<file path="src/rtl/cnna_pkg.sv">
// Shared types for the cnna buffer streaming blocks: read-engine states and FIFO depth.
package cnna_pkg;

  typedef enum logic [1:0] {
    IDLE  = 2'd0,
    RUN   = 2'd1,
    DRAIN = 2'd2
  } rd_state_t;

  localparam int RD_FIFO_DEPTH = 2;

endpackage

</file>
<file path="src/rtl/rd_skid_fifo.sv">
// Two-entry register FIFO: zero-latency head, push/pop in the same cycle, synchronous flush.
// Push into a full FIFO and pop from an empty one are ignored; the owner's credit logic prevents both.
module rd_skid_fifo
  import cnna_pkg::*;
#(
  parameter int WIDTH = 32
) (
  input  logic             I_clk,
  input  logic             I_rst_n,
  input  logic             I_push,
  input  logic [WIDTH-1:0] I_push_dat,
  input  logic             I_pop,
  input  logic             I_flush,
  output logic [1:0]       O_count,
  output logic [WIDTH-1:0] O_head
);

  logic [WIDTH-1:0] r_mem [RD_FIFO_DEPTH];
  logic             r_wptr;
  logic             r_rptr;
  logic [1:0]       r_count;
  logic             w_push;
  logic             w_pop;

  assign w_pop  = I_pop && (r_count != 2'd0);
  assign w_push = I_push && ((r_count != 2'd2) || w_pop);

  always_ff @(posedge I_clk or negedge I_rst_n) begin
    if (!I_rst_n) begin
      r_mem[0] <= '0;
      r_mem[1] <= '0;
      r_wptr   <= 1'b0;
      r_rptr   <= 1'b0;
      r_count  <= 2'd0;
    end else if (I_flush) begin
      r_wptr  <= 1'b0;
      r_rptr  <= 1'b0;
      r_count <= 2'd0;
    end else begin
      if (w_push) begin
        r_mem[r_wptr] <= I_push_dat;
        r_wptr        <= ~r_wptr;
      end
      if (w_pop) begin
        r_rptr <= ~r_rptr;
      end
      r_count <= r_count + {1'b0, w_push} - {1'b0, w_pop};
    end
  end

  assign O_count = r_count;
  assign O_head  = r_mem[r_rptr];

endmodule

</file>
<file path="src/rtl/spram_rd_stream.sv">
// Streams a contiguous spram address range out as valid/ready beats, hiding the 1-cycle read latency.
// Optional RD_STREAM_LAST_EN adds O_last, flagging the final beat of each transfer.
module spram_rd_stream
  import cnna_pkg::*;
#(
  parameter int ASIZE = 10,
  parameter int DSIZE = 32,
  parameter int LSIZE = ASIZE + 1
) (
  input  logic             I_clk,
  input  logic             I_rst_n,
  input  logic             I_start,
  input  logic [ASIZE-1:0] I_base,
  input  logic [LSIZE-1:0] I_len,
  input  logic             I_abort,
  output logic             O_busy,
  output logic             O_done,
  output logic             O_ram_en,
  output logic [ASIZE-1:0] O_ram_addr,
  input  logic [DSIZE-1:0] I_ram_data,
  output logic             O_valid,
  output logic [DSIZE-1:0] O_data,
`ifdef RD_STREAM_LAST_EN
  output logic             O_last,
`endif
  input  logic             I_ready
);

`ifdef RD_STREAM_LAST_EN
  localparam int FW = DSIZE + 1;
`else
  localparam int FW = DSIZE;
`endif

  rd_state_t        r_state;
  logic [ASIZE-1:0] r_addr;
  logic [LSIZE-1:0] r_remain;
  logic             r_inflight;
  logic             r_done;
  logic [1:0]       w_count;
  logic [FW-1:0]    w_head;
  logic [FW-1:0]    w_push_dat;
  logic             w_valid;
  logic             w_pop;
  logic [2:0]       w_occ_after;
  logic             w_issue;

  assign w_valid = (w_count != 2'd0);
  assign w_pop   = w_valid && I_ready;

  // Words that will be buffered or in flight after this cycle's pop; an issue needs one free slot.
  assign w_occ_after = {1'b0, w_count} + {2'b0, r_inflight} - {2'b0, w_pop};
  assign w_issue     = (r_state == RUN) && (r_remain != '0) && (w_occ_after < 3'd2) && !I_abort;

`ifdef RD_STREAM_LAST_EN
  logic r_inflight_last;

  always_ff @(posedge I_clk or negedge I_rst_n) begin
    if (!I_rst_n) begin
      r_inflight_last <= 1'b0;
    end else begin
      r_inflight_last <= w_issue && (r_remain == LSIZE'(1));
    end
  end

  assign w_push_dat = {r_inflight_last, I_ram_data};
  assign O_last     = w_valid && w_head[DSIZE];
`else
  assign w_push_dat = I_ram_data;
`endif

  rd_skid_fifo #(.WIDTH(FW)) u_fifo (
    .I_clk      (I_clk),
    .I_rst_n    (I_rst_n),
    .I_push     (r_inflight),
    .I_push_dat (w_push_dat),
    .I_pop      (w_pop),
    .I_flush    (I_abort),
    .O_count    (w_count),
    .O_head     (w_head)
  );

  always_ff @(posedge I_clk or negedge I_rst_n) begin
    if (!I_rst_n) begin
      r_state    <= IDLE;
      r_addr     <= '0;
      r_remain   <= '0;
      r_inflight <= 1'b0;
      r_done     <= 1'b0;
    end else begin
      r_done     <= 1'b0;
      r_inflight <= w_issue;
      if (w_issue) begin
        r_addr   <= r_addr + 1'b1;
        r_remain <= r_remain - 1'b1;
      end
      if (I_abort) begin
        r_state <= IDLE;
      end else begin
        case (r_state)
          IDLE: begin
            if (I_start) begin
              r_addr   <= I_base;
              r_remain <= I_len;
              if (I_len == '0) begin
                r_done <= 1'b1;
              end else begin
                r_state <= RUN;
              end
            end
          end
          RUN: begin
            if (w_issue && (r_remain == LSIZE'(1))) begin
              r_state <= DRAIN;
            end
          end
          DRAIN: begin
            // Finish on the edge that retires the last buffered word.
            if (!r_inflight && ((w_count == 2'd0) || ((w_count == 2'd1) && w_pop))) begin
              r_state <= IDLE;
              r_done  <= 1'b1;
            end
          end
          default: r_state <= IDLE;
        endcase
      end
    end
  end

  assign O_busy     = (r_state != IDLE);
  assign O_done     = r_done;
  assign O_ram_en   = w_issue;
  assign O_ram_addr = r_addr;
  assign O_valid    = w_valid;
  assign O_data     = w_head[DSIZE-1:0];

endmodule

</file>
<file path="config.mk">
export PLATFORM = asap7
export DESIGN_NAME = spram_rd_stream
export DESIGN_NICKNAME = d
export VERILOG_FILES = /design/src/rtl/cnna_pkg.sv /design/src/rtl/rd_skid_fifo.sv /design/src/rtl/spram_rd_stream.sv
export SDC_FILE = /design/constraint.sdc
export NUM_CORES = 1
export LEC_CHECK = 0
export BUFFER_PORTS_ARGS = -buffer_cell BUFx4_ASAP7_75t_R
export CORE_ASPECT_RATIO = 1.2
export CORE_UTILIZATION = 45
export CORNER = BC
export DETAILED_ROUTE_END_ITERATION = 10
export HOLD_SLACK_MARGIN = 3.0
export PLACE_DENSITY = 0.8
export SLEW_MARGIN = 30
export SYNTH_ARGS = -nofsm -noshare
export SYNTH_HDL_FRONTEND = slang
export SYNTH_HIERARCHICAL = 1
export SYNTH_MINIMUM_KEEP_SIZE = 0
export SYNTH_SLANG_ARGS = --single-unit
export TNS_END_PERCENT = 1
</file>
<file path="constraint.sdc">
# times in ps, capacitances in fF
create_clock -name I_clk -period 217 [get_ports I_clk]
set_input_delay 43.4 -clock I_clk [delete_from_list [all_inputs] [get_ports I_clk]]
set_output_delay 43.4 -clock I_clk [all_outputs]
set_load 5 [all_outputs]
</file>
==> impl_results.md, run 1 <==
- GR Layer Usage M4: 0.0301
- Post-synth top area share: 0.455
- Number of global-route vias before repair: between 5000 and 6000
- Final WL: between 1500 and 2000 um
- Hold WS: between 8 and 9 ps
- Synth area leaders: DFFASRHQNx1 46%, OA21x2 9.5%, OR4x1 6.3%
- Hold Startpoint: I_ram_data[11]
- DRC viols: 0
- VDD IR max: slightly below 6 mV
- Max-slew headroom: 0.692
- Via/cell ratio: 6.75
- Worst r2r src: u_fifo/O_count[0]
- CTS H-tree depth: 3
- DR WL M3: around 900 um
- Initial drt markers: 192
- Placed Cells: 871
- Synth Warn #: 33
- Number of fill cells: 856
- CP required: about 170 ps
- Busiest grt layer: M3
- Die Wd: ~14 um
- Area leader, netlist: DFFASRHQNx1
- CTS Buffer Depth: 2
- Top FF cell, synth: DFFASRHQNx1
- Cells after Synth: between 500 and 600
- Asr flop ratio synth: 1.00
- Fin cells: 898
- RSZ-0062 raised after global routing: true
- CP arrival: 205 ps
- Max frequency: 4.03 GHz
- Worst hold path endpoint: u_fifo/r_mem[43]
- Yosys reg bits: between 90 and 100
- M4 wire length: between 150 and 200 um
- Final min period: ~250 ps
- Io pins: between 100 and 150
- ANT cells: 0
- Max-Cap Viols: 0
- Clock sink count: a little over 90
- CP Launch Type: register
- Avg Cell Area, Syn: ~0.14 um2
- Synth cell types: 43
- Worst-Margin Slew: 98.7 ps
- Clock tree from TritonCTS: done
- Status: finished, violations left
- Drt first pass iters: 4
- Violated checks: setup timing
- CP Capture Type: output port
- Port Buf Inserts: between 100 and 150
- Total grt overflow: 0
- Core ar.: 168 um2
- M2 Track Usage GR: 0.197
- Worst R2R End: u_fifo/r_mem[17]
- Crit path kind: reg2out
- Final Util: 0.591
- FF-to-FF setup slack: -7 ps
- Die H: around 16 um
- Tcrit/Tclk final: 1.14
- M3 layer usage reported by global route: 0.208
- CTS buffer count: 9
- CP max FO: 42
- Layout overhead on the synthesized area: 27.9%
- Seq/Total Area, Yosys: 0.455
- Row count: between 50 and 60
- Largest net degree at the start of global routing: 43
- Hold path cells: 2
- Clock skew: 3.36 ps
- First-pass GRT wire length: 2820 um
- Hold Violations, Final: 0
- Post-place setup slack: between 0.7 and 0.8 ps
- Reg2reg path depth: 7
- Final slew viol count: 0
- Leak: 51.1 nW
- GRT Total Usage: 0.0947
- Hpwl dp: roughly 1300 um
- CTS root buffer: BUFx4
- Die area: between 200 and 250 um2
- Number of setup violations in the final report: 66
- Drt wl/cell: around 1.9 um
- Wire length on M2: approximately 600 um
- Clk slew on worst S/H paths: about 26 ps
- Min-Delay Path Class: in2reg
- Clock latency on the worst-skew pair: between 40 and 50 ps
- Routed Antenna Nets: 0
- Pwr/cell area: approximately 30000 mW/mm2
- Final worst slack: -31.3 ps
- Post-Syn Area: between 70 and 80 um2
- Nets: between 800 and 900
- Share of layout cells above drive strength 1: 0.383
- Final RePlAce weighted congestion: between 0.5 and 0.6
- DR vias: between 6000 and 7000
- Initial core utilization: 0.462
==> synth_stat cells (all sizes together) (5+ instances only) <==
| cell | n |
|---|---|
| INV | 98 |
| DFFASRHQN | 93 |
| OA21 | 72 |
| OR4 | 49 |
| NAND2 | 48 |
| AO21 | 43 |
| BUF | 39 |
| AND3 | 37 |
| OA211 | 13 |
| OR3 | 12 |
| AND2 | 11 |
| OR2 | 8 |
| OAI21 | 7 |
| NOR2 | 6 |
| AND4 | 5 |
==> logic make-up after synthesis <==
| family | after synthesis | synth area share |
|---|---|---|
| simple gates | 186 | 0.233 |
| compound gates | 146 | 0.198 |
| buf+inv | 137 | 0.103 |
| flops | 93 | 0.455 |
| xor+xnor | 5 | 0.0104 |
| other cells | 2 | 0.00113 |
==> how the worst max path moves through the flow <==
stage                       from                to  slack (ps)  cells past startpoint
6_report           u_fifo/r_rptr         O_data[8]         -31                      4
5_1_grt            u_fifo/r_rptr         O_data[9]         -38                      4
4_1_cts              r_remain[0]          O_ram_en         -18                      5
3_5_place_dp             I_ready     O_ram_addr[9]         0.7                      7
3_3_place_gp             I_ready     O_ram_addr[7]           2                      7
2_1_floorplan  u_fifo/O_count[1]  u_fifo/r_mem[10]           4                      7
==> power by group <==
part / switching [mW] / total (mW) / internal, mW
Combinational: 0.721 / 1.50 / 0.778
Sequential: 0.153 / 1.09 / 0.942
Clock: 0.248 / 0.373 / 0.125
Total: 1.12 / 2.97 / 1.84
==> sequential cells by signal, summed over array words and instances, names as in the netlist <==
signal	cells
u_fifo/r_mem	64
r_remain	11
O_ram_addr	10
r_state	2
u_fifo/O_count	2
O_done	1
r_inflight	1
u_fifo/r_rptr	1
u_fifo/r_wptr	1
==> through the flow <==
stage	setup TNS, ps	power [mW]	instance area, um2
global route	-1066	3.06	99.1
CTS	-472	2.97	98.9
floorplan	0	2.14	81.6
finish	-795	2.97	99.1
global placement	0	2.55	95.7
detailed placement	0	2.58	95.7
==> worst max-delay path, stage by stage, from the launching register on <==
cell and delay [ps]:
DFFASRHQNx1 49, BUFx10 25, NAND2x1 22, OA21x2 18, BUFx4 21
==> repair_timing <==
action / CTS / global route
endpoints found under the setup margin: 33 / 78
resized for setup: 8 / 6
setup buffers: 10 / 0
cloned: 0 / 0
hold buffers: 1 / 0
pin swaps: 15 / 15
endpoints found under the hold margin: 1 / 0
==> final cells by class <==
class / instances / area, um2 / share of cell area
Clock buffer: 9 / 0.919 / 0.00927
Sequential cell: 93 / 35.3 / 0.356
Multi-Input combinational cell: 337 / 34.4 / 0.347
Inverter: 98 / 4.45 / 0.0449
Tie cell: 93 / 4.07 / 0.0411
Clock inverter: 7 / 1.09 / 0.0110
Timing Repair Buffer: 157 / 15.9 / 0.160
Tap cell: 104 / 3.03 / 0.0306
==> metal layers <==
metal  vias up  part of all wire
M3         419              0.53
M7           -                 0
M2        3312              0.34
M4          61              0.10
M6           0                 0
M5           0             0.030
M1        2267                 -
==> layout by cell type (no fill, tap or decap), types with 2 or more instances in the layout <==
cell type	instances
INVx4	2
AND5x1	2
TIEHIx1	93
OR4x1	48
AO31x2	2
AND4x1	3
BUFx3	43
XNOR2x2	3
OR2x2	7
BUFx6f	9
XOR2x2	2
AND2x4	3
NAND2x2	2
OR3x4	2
AND3x1	36
INVx3	2
AO21x1	42
AND4x2	2
AO22x2	3
OAI21x1	7
AND2x2	8
BUFx4	110
INVx2	3
INVx5	3
OR3x1	9
AOI211x1	2
OA21x2	72
NOR3x1	3
NAND2x1	46
DFFASRHQNx1	93
INVx1	93
OR5x1	4
OA211x2	13
NOR2x1	5
Power figures use the tool's default switching activity.
==> inputs of run 2 (changes only) <==
- CORE_MARGIN: not set -> 2
- SKIP_LAST_GASP: not set -> 1
==> run 2 against run 1 <==
The run still ends with setup timing unresolved. Power shrank 0.44%. Die area up 28%. Cell count down 0.33%. Sequential power about the same. Register-to-register slack worse by 8 ps. Clock power up 2%. Setup slack better by 12 ps. Worst hold slack got worse by 0.20 ps. Critical path depth grew 1. Sequential cell count unchanged. Critical endpoint is now O_ram_en. Largest cell class unchanged.
==> impl_results.md, run 2 (synthesis gave the netlist of run 1 again) <==
- Final RePlAce weighted congestion: 0.587 (+8.1%)
- CTS root buffer: BUFx4
- Max frequency: 4.23 GHz (+5.0%)
- Die H: 18.4 um (+12%)
- Final worst slack: -19.4 ps (+11.9 ps)
- Row count: 52 (unchanged)
- Cells along the critical path: INVx5 -> OA21x2 -> OR4x2 -> INVx5 -> BUFx6f
- Violated checks: setup timing
- Leak: 51.2 nW (about the same)
- RSZ-0062 raised after global routing: true
- Via/cell ratio: 6.85 (+1.6%)
- Status: finished, violations left
- Placed Cells: 865 (-0.69%)
- Number of global-route vias before repair: 5698 (-4.9%)
- Worst-Margin Slew: 73.7 ps (-25.0 ps)
- VDD IR max: 6.55 mV (+10%)
- Core ar.: 167 um2 (-0.45%)
- Setup TNS: -1101 ps (-307 ps)
- Total grt overflow: 0 (unchanged)
- Io pins: 104 (unchanged)
- CTS H-tree depth: 3 (unchanged)
- GRT Total Usage: 0.0741 (-0.0206)
- Initial drt markers: 253 (+32%)
- CTS buffer count: 9 (unchanged)
- ANT cells: 0 (unchanged)
- Crit path max-delay cell type: DFFASRHQNx1
- CP required: 174 ps (about the same)
- Clock tree from TritonCTS: done
- Final min period: 236 ps (-11.9 ps)
- Hold Violations, Final: 0 (unchanged)
- CP Capture Type: output port
- Storage cell area: 35.3 um2 (unchanged)
- Multi-input gate area in the final layout: 34.3 um2 (-0.13%)
- DR top layer: M5
- Number of fill cells: 876 (+2.3%)
- DR WL M3: 949 um (+3.7%)
- Clock skew: 3.81 ps (+0.443 ps)
- Largest net degree at the start of global routing: 39 (-9.3%)
- Share of layout cells above drive strength 1: 0.381 (-0.00234)
- Reg2reg path depth: 8 (+1)
- Most used cell along the critical path: INVx5
- Commonest cells after routing, fill and taps aside: 112 x BUFx4, 93 x DFFASRHQNx1, 93 x TIEHIx1, 93 x INVx1, 72 x OA21x2
- First-pass GRT wire length: 2900 um (+2.9%)
- Wire length on M2: 635 um (+7.6%)
- Die area: 294 um2 (+28%)
- Drt first pass iters: 4 (unchanged)
- Tcrit/Tclk final: 1.09 (-0.0547)
- Min-Delay Path Class: in2async
- Max-slew headroom: 0.770 (+0.0781)
- CP Launch Type: register
- Final slew viol count: 0 (unchanged)
- Hpwl dp: 1320 um (+4.8%)
- Max-Cap Viols: 0 (unchanged)
- Buf/Inv on CP: 3 (+1)
- Crit-path max cell delay: 56 ps (+8 ps)
- Largest register FFs: 64 (unchanged)
- CP max FO: 4 (-90%)
- Commonest non-fill, non-tap cell in the layout: BUFx4
- Final WL: 1830 um (+5.3%)
- Nets: 844 (-0.35%)
- CP arrival: 193 ps (-12 ps)
- Initial core utilization: 0.465 (+0.00210)
- Number of setup violations in the final report: 93 (+41%)
- Drt wl/cell: 2.04 um (+5.7%)
- CTS Buffer Depth: 2 (unchanged)
- DR vias: 6134 (+1.2%)
- M4 wire length: 170 um (-2.9%)
- Layout overhead on the synthesized area: 27.2%
- FF-to-FF setup slack: -15 ps (-8 ps)
- Clock sink count: 93 (unchanged)
- Routed Antenna Nets: 0 (unchanged)
- Die Wd: 16.0 um (+14%)
- Port Buf Inserts: 103 (unchanged)
- DRC viols: 0 (unchanged)
- Worst r2r src: u_fifo/O_count[0]
- Crit-path leading delay family: flip-flops
- Fin cells: 895 (-0.33%)
- Clock latency on the worst-skew pair: 50 ps (about the same)
- Pwr/cell area: 30000 mW/mm2 (about the same)
- Largest Register: u_fifo/r_mem
- Worst R2R End: u_fifo/r_mem[57]
- Clk slew on worst S/H paths: 24 ps (-2 ps)
- Crit path kind: reg2out
-- run 2: final cells by class --
| cell class | count | area share |
|---|---|---|
| Clock buffer | 9 | 0.00932 |
| Clock inverter | 7 | 0.00932 |
| Inverter | 98 | 0.0451 |
| Multi-Input combinational cell | 337 | 0.348 |
| Sequential cell | 93 | 0.358 |
| Tap cell | 104 | 0.0308 |
| Tie cell | 93 | 0.0413 |
| Timing Repair Buffer | 154 | 0.159 |
-- run 2: repair_timing --
action                                 CTS  global route
setup endpoints to repair               33            98
setup buffers                            7             3
resized for setup                        6             2
endpoints found under the hold margin   16             0
pin swaps                                2             3
hold buffers                             1             0
gates cloned                             1             2
-- run 2: report_power, final --
part	internal [mW]	total (mW)	switching, mW
Combinational	0.761	1.47	0.712
Clock	0.126	0.382	0.256
Sequential	0.942	1.10	0.157
Total	1.83	2.95	1.12
-- run 2: metal layers --
| layer | up-vias | track usage |
|---|---|---|
| M7 | - | 0 |
| M6 | 0 | 0 |
| M5 | 0 | 0.0242 |
| M4 | 70 | 0.0234 |
| M3 | 436 | 0.157 |
| M2 | 3367 | 0.156 |
| M1 | 2261 | - |
-- run 2: how the worst max path moves through the flow --
stage,startpoint,endpoint,slack (ps),depth (start not counted)
after floorplan,u_fifo/O_count[1],u_fifo/r_mem[10],4,7
after global placement,I_abort,u_fifo/r_mem[56],3,7
after detailed placement,I_abort,u_fifo/r_mem[56],-0.5,7
after CTS,u_fifo/O_count[0],O_ram_en,-20,5
after global routing,r_state[1],O_ram_en,-25,5
final,u_fifo/O_count[0],O_ram_en,-19,5
-- run 2: metrics by stage --
stage / cell area (um2) / utilization / power (mW) / setup WS (ps) / hold slack [ps]
2_1_floorplan: 81.6 / - / 2.14 / 4.16 / 26.5
3_3_place_gp: 95.3 / 0.571 / 2.56 / 2.83 / 48.6
3_5_place_dp: 95.3 / 0.571 / 2.58 / -0.450 / 48.8
4_1_cts: 98.1 / 0.588 / 2.96 / -20.2 / 8.14
5_1_grt: 98.6 / 0.591 / 3.05 / -25.2 / 6.73
6_report: 98.6 / 0.591 / 2.95 / -19.4 / 8.78
==> inputs of run 3 (changes only) <==
- CTS_CLUSTER_DIAMETER: not set -> 8
- PLACE_DENSITY: 0.8 -> 0.78
- clock period: 217 -> 270 ps (I/O delays scaled with it)
==> run 3 against run 2 <==
The flow now finishes without violations. Via count decreased by 3.0%. Combinational power decreased by 22%. Sequential share of layout area increased by 0.99 points. Global-route usage about the same. Power decreased by 20%. First-iteration DRC count decreased by 19%. Sequential power decreased by 18%. Critical endpoint unchanged.
==> impl_results.md, run 3 (synthesis gave the netlist of run 1 again) <==
- Final RePlAce weighted congestion: 0.590 (+0.58%)
- Max-Cap Viols: 0 (unchanged)
- Crit path kind: reg2out
- Largest Register: u_fifo/r_mem
- Status: finished clean
- Reg2reg path depth: 7 (-1)
- Hold path cells: 2
- Clock sink count: 93 (unchanged)
- Total grt overflow: 0 (unchanged)
- Port Buf Inserts: 103 (unchanged)
- Commonest cells after routing, fill and taps aside: 111 x BUFx4, 93 x DFFASRHQNx1, 93 x TIEHIx1
- CTS root buffer: BUFx4
- Leak: 47.3 nW (-7.5%)
- Drt wl/cell: 2.08 um (+2.2%)
- Multi-input gate area in the final layout: 34.4 um2 (+0.38%)
- Final min period: about 270 ps
- CP required: 216 ps (+42 ps)
- Hpwl dp: 1260 um (-4.4%)
- Clock skew: 3.56 ps (-0.244 ps)
- Final WL: 1810 um (-0.88%)
- Max frequency: around 3.8 GHz
- Share of layout cells above drive strength 1: 0.363 (-0.0180)
- Cell internal pwr: 1.47 mW (-20%)
- GRT Total Usage: 0.0739 (-0.000238)
- Comb pwr share: 0.485 (-0.013)
- Fin cells: 868 (-3.0%)
- FF-to-FF setup slack: 22 ps (+37 ps)
- Placed Cells: 838 (-3.1%)
- Final slew viol count: 0 (unchanged)
- Sequential share of power: 0.381 (+0.009)
- Hold-fix buffer count after cts: 0 (-1)
- CP Capture Type: output port
- Hold WS: 21.5 ps (+12.7 ps)
- Drt first pass iters: 4 (unchanged)
- ANT cells: 0 (unchanged)
- Die area: 294 um2 (unchanged)
- CTS H-tree depth: 3 (unchanged)
- Clock tree from TritonCTS: done
- Nets: 817 (-3.2%)
- Row count: 52 (unchanged)
- Die H: 18.4 um (unchanged)
- Dpl cell area: 92.4 um2 (-3.1%)
- VDD IR max: 5.83 mV (-11%)
- Final instance area: 95.9 um2 (-2.7%)
- Portion of total power attributed to the clock network: 0.135 (+0.006)
- Sw frac: 0.377 (-0.00415)
- CP max FO: 4 (unchanged)
- CP Launch Type: register
- CTS Buffer Depth: 2 (unchanged)
- Hold Startpoint: I_base[6]
- Commonest non-fill, non-tap cell in the layout: BUFx4
- Worst hold path endpoint: O_ram_addr[6]
- DRC viols: 0 (unchanged)
- Initial core utilization: 0.465 (unchanged)
- Setup TNS: 0 ps (+1101 ps)
- Largest net degree at the start of global routing: 94 (+140%)
- Hold Violations, Final: 0 (unchanged)
- CTS buffer count: 9 (unchanged)
- RSZ-0062 raised after global routing: true
- Switch Pwr: 0.888 mW (-21%)
- Max-slew headroom: 0.387 (-0.382)
- Min-Delay Path Class: in2reg
- Tcrit/Tclk final: 0.985
- Worst-Margin Slew: 196 ps (+122 ps)
- CP arrival: 212 ps (+19 ps)
- Initial drt markers: 204 (-19%)
- Clk slew on worst S/H paths: 22 ps (-2 ps)
- Worst R2R End: O_ram_addr[9]
- Number of fill cells: 867 (-1.0%)
- Worst r2r src: r_remain[9]
- Layout overhead on the synthesized area: 23.8%
- Clock latency on the worst-skew pair: 49 ps (about the same)
- Number of global-route vias before repair: 5638 (-1.1%)
- Routed Antenna Nets: 0 (unchanged)
- Core ar.: 167 um2 (unchanged)
- Via/cell ratio: 6.85 (about the same)
- Pwr/cell area: 24600 mW/mm2 (-18%)
- Largest register FFs: 64 (unchanged)
- Storage cell area: 35.3 um2 (unchanged)
- Number of setup violations in the final report: 0 (-100%)
- Io pins: 104 (unchanged)
- Die Wd: 16.0 um (unchanged)
- First-pass GRT wire length: 2890 um (-0.38%)
- DR vias: 5947 (-3.0%)
## run 3: changes by cell type in the layout (fill, tap and decap cells not counted), moves of 2 or more
| cell | previous run | this run |
|---|---|---|
| BUFx4f | 2 | 0 |
| AND3x1 | 36 | 34 |
| BUFx6f | 8 | 2 |
| INVx4 | 3 | 1 |
| AND3x4 | 1 | 3 |
| BUFx3 | 39 | 23 |
## run 3: critical path, stage by stage, from the launching register on
cell         delay [ps]
DFFASRHQNx1          55
AND3x4               29
AND3x4               20
OR4x1                33
INVx5                 8
BUFx6f               14
## run 3: per-layer routing
layer	vias to the layer above	global-route usage	share of wire	routed length, um
M1	2207	-	-	-
M3	405	0.155	0.51	920
M7	-	0	0	0
M2	3267	0.154	0.35	637
M4	68	0.0260	0.099	179
M6	0	0	0	0
M5	0	0.0248	0.039	71
## run 3: how the worst max path moves through the flow
stage / from / to / slack (ps) / depth (start not counted)
after floorplan: u_fifo/O_count[0] / u_fifo/r_mem[10] / 48 / 7
after global placement: u_fifo/O_count[1] / u_fifo/r_mem[51] / 30 / 6
after global routing: r_remain[9] / O_ram_en / -2 / 5
final: r_remain[9] / O_ram_en / 4 / 5
after detailed placement: u_fifo/O_count[1] / u_fifo/r_mem[51] / 24 / 6
after CTS: r_remain[8] / O_ram_en / 1 / 5
## run 3: stage by stage
| step | util | setup slack, ps | total power [mW] |
|---|---|---|---|
| floorplan | - | 47.7 | 1.72 |
| global placement | 0.554 | 29.5 | 2.00 |
| detailed placement | 0.554 | 23.7 | 2.02 |
| CTS | 0.574 | 1.20 | 2.36 |
| global route | 0.575 | -1.85 | 2.44 |
| finish | 0.575 | 4.03 | 2.36 |
## run 3: area by class of cell
type                            count  area share
Clock buffer                       11      0.0128
Clock inverter                      5     0.00745
Inverter                           98      0.0465
Multi-Input combinational cell    337       0.359
Sequential cell                    93       0.368
Tap cell                          104      0.0316
Tie cell                           93      0.0424
Timing Repair Buffer              127       0.133
## run 3: repair_timing
item,in CTS,in global routing
gates cloned,0,0
setup endpoints to repair,1,4
pin swaps,2,0
resized for setup,6,1
setup buffers,12,2
## run 3: power groups by stage
stage	logic (mW)	clock network, mW	registers [mW]
2_1_floorplan	0.819	0	0.901
3_3_place_gp	1.08	0	0.923
3_5_place_dp	1.09	0	0.927
4_1_cts	1.14	0.323	0.896
5_1_grt	1.19	0.337	0.909
6_report	1.14	0.317	0.898
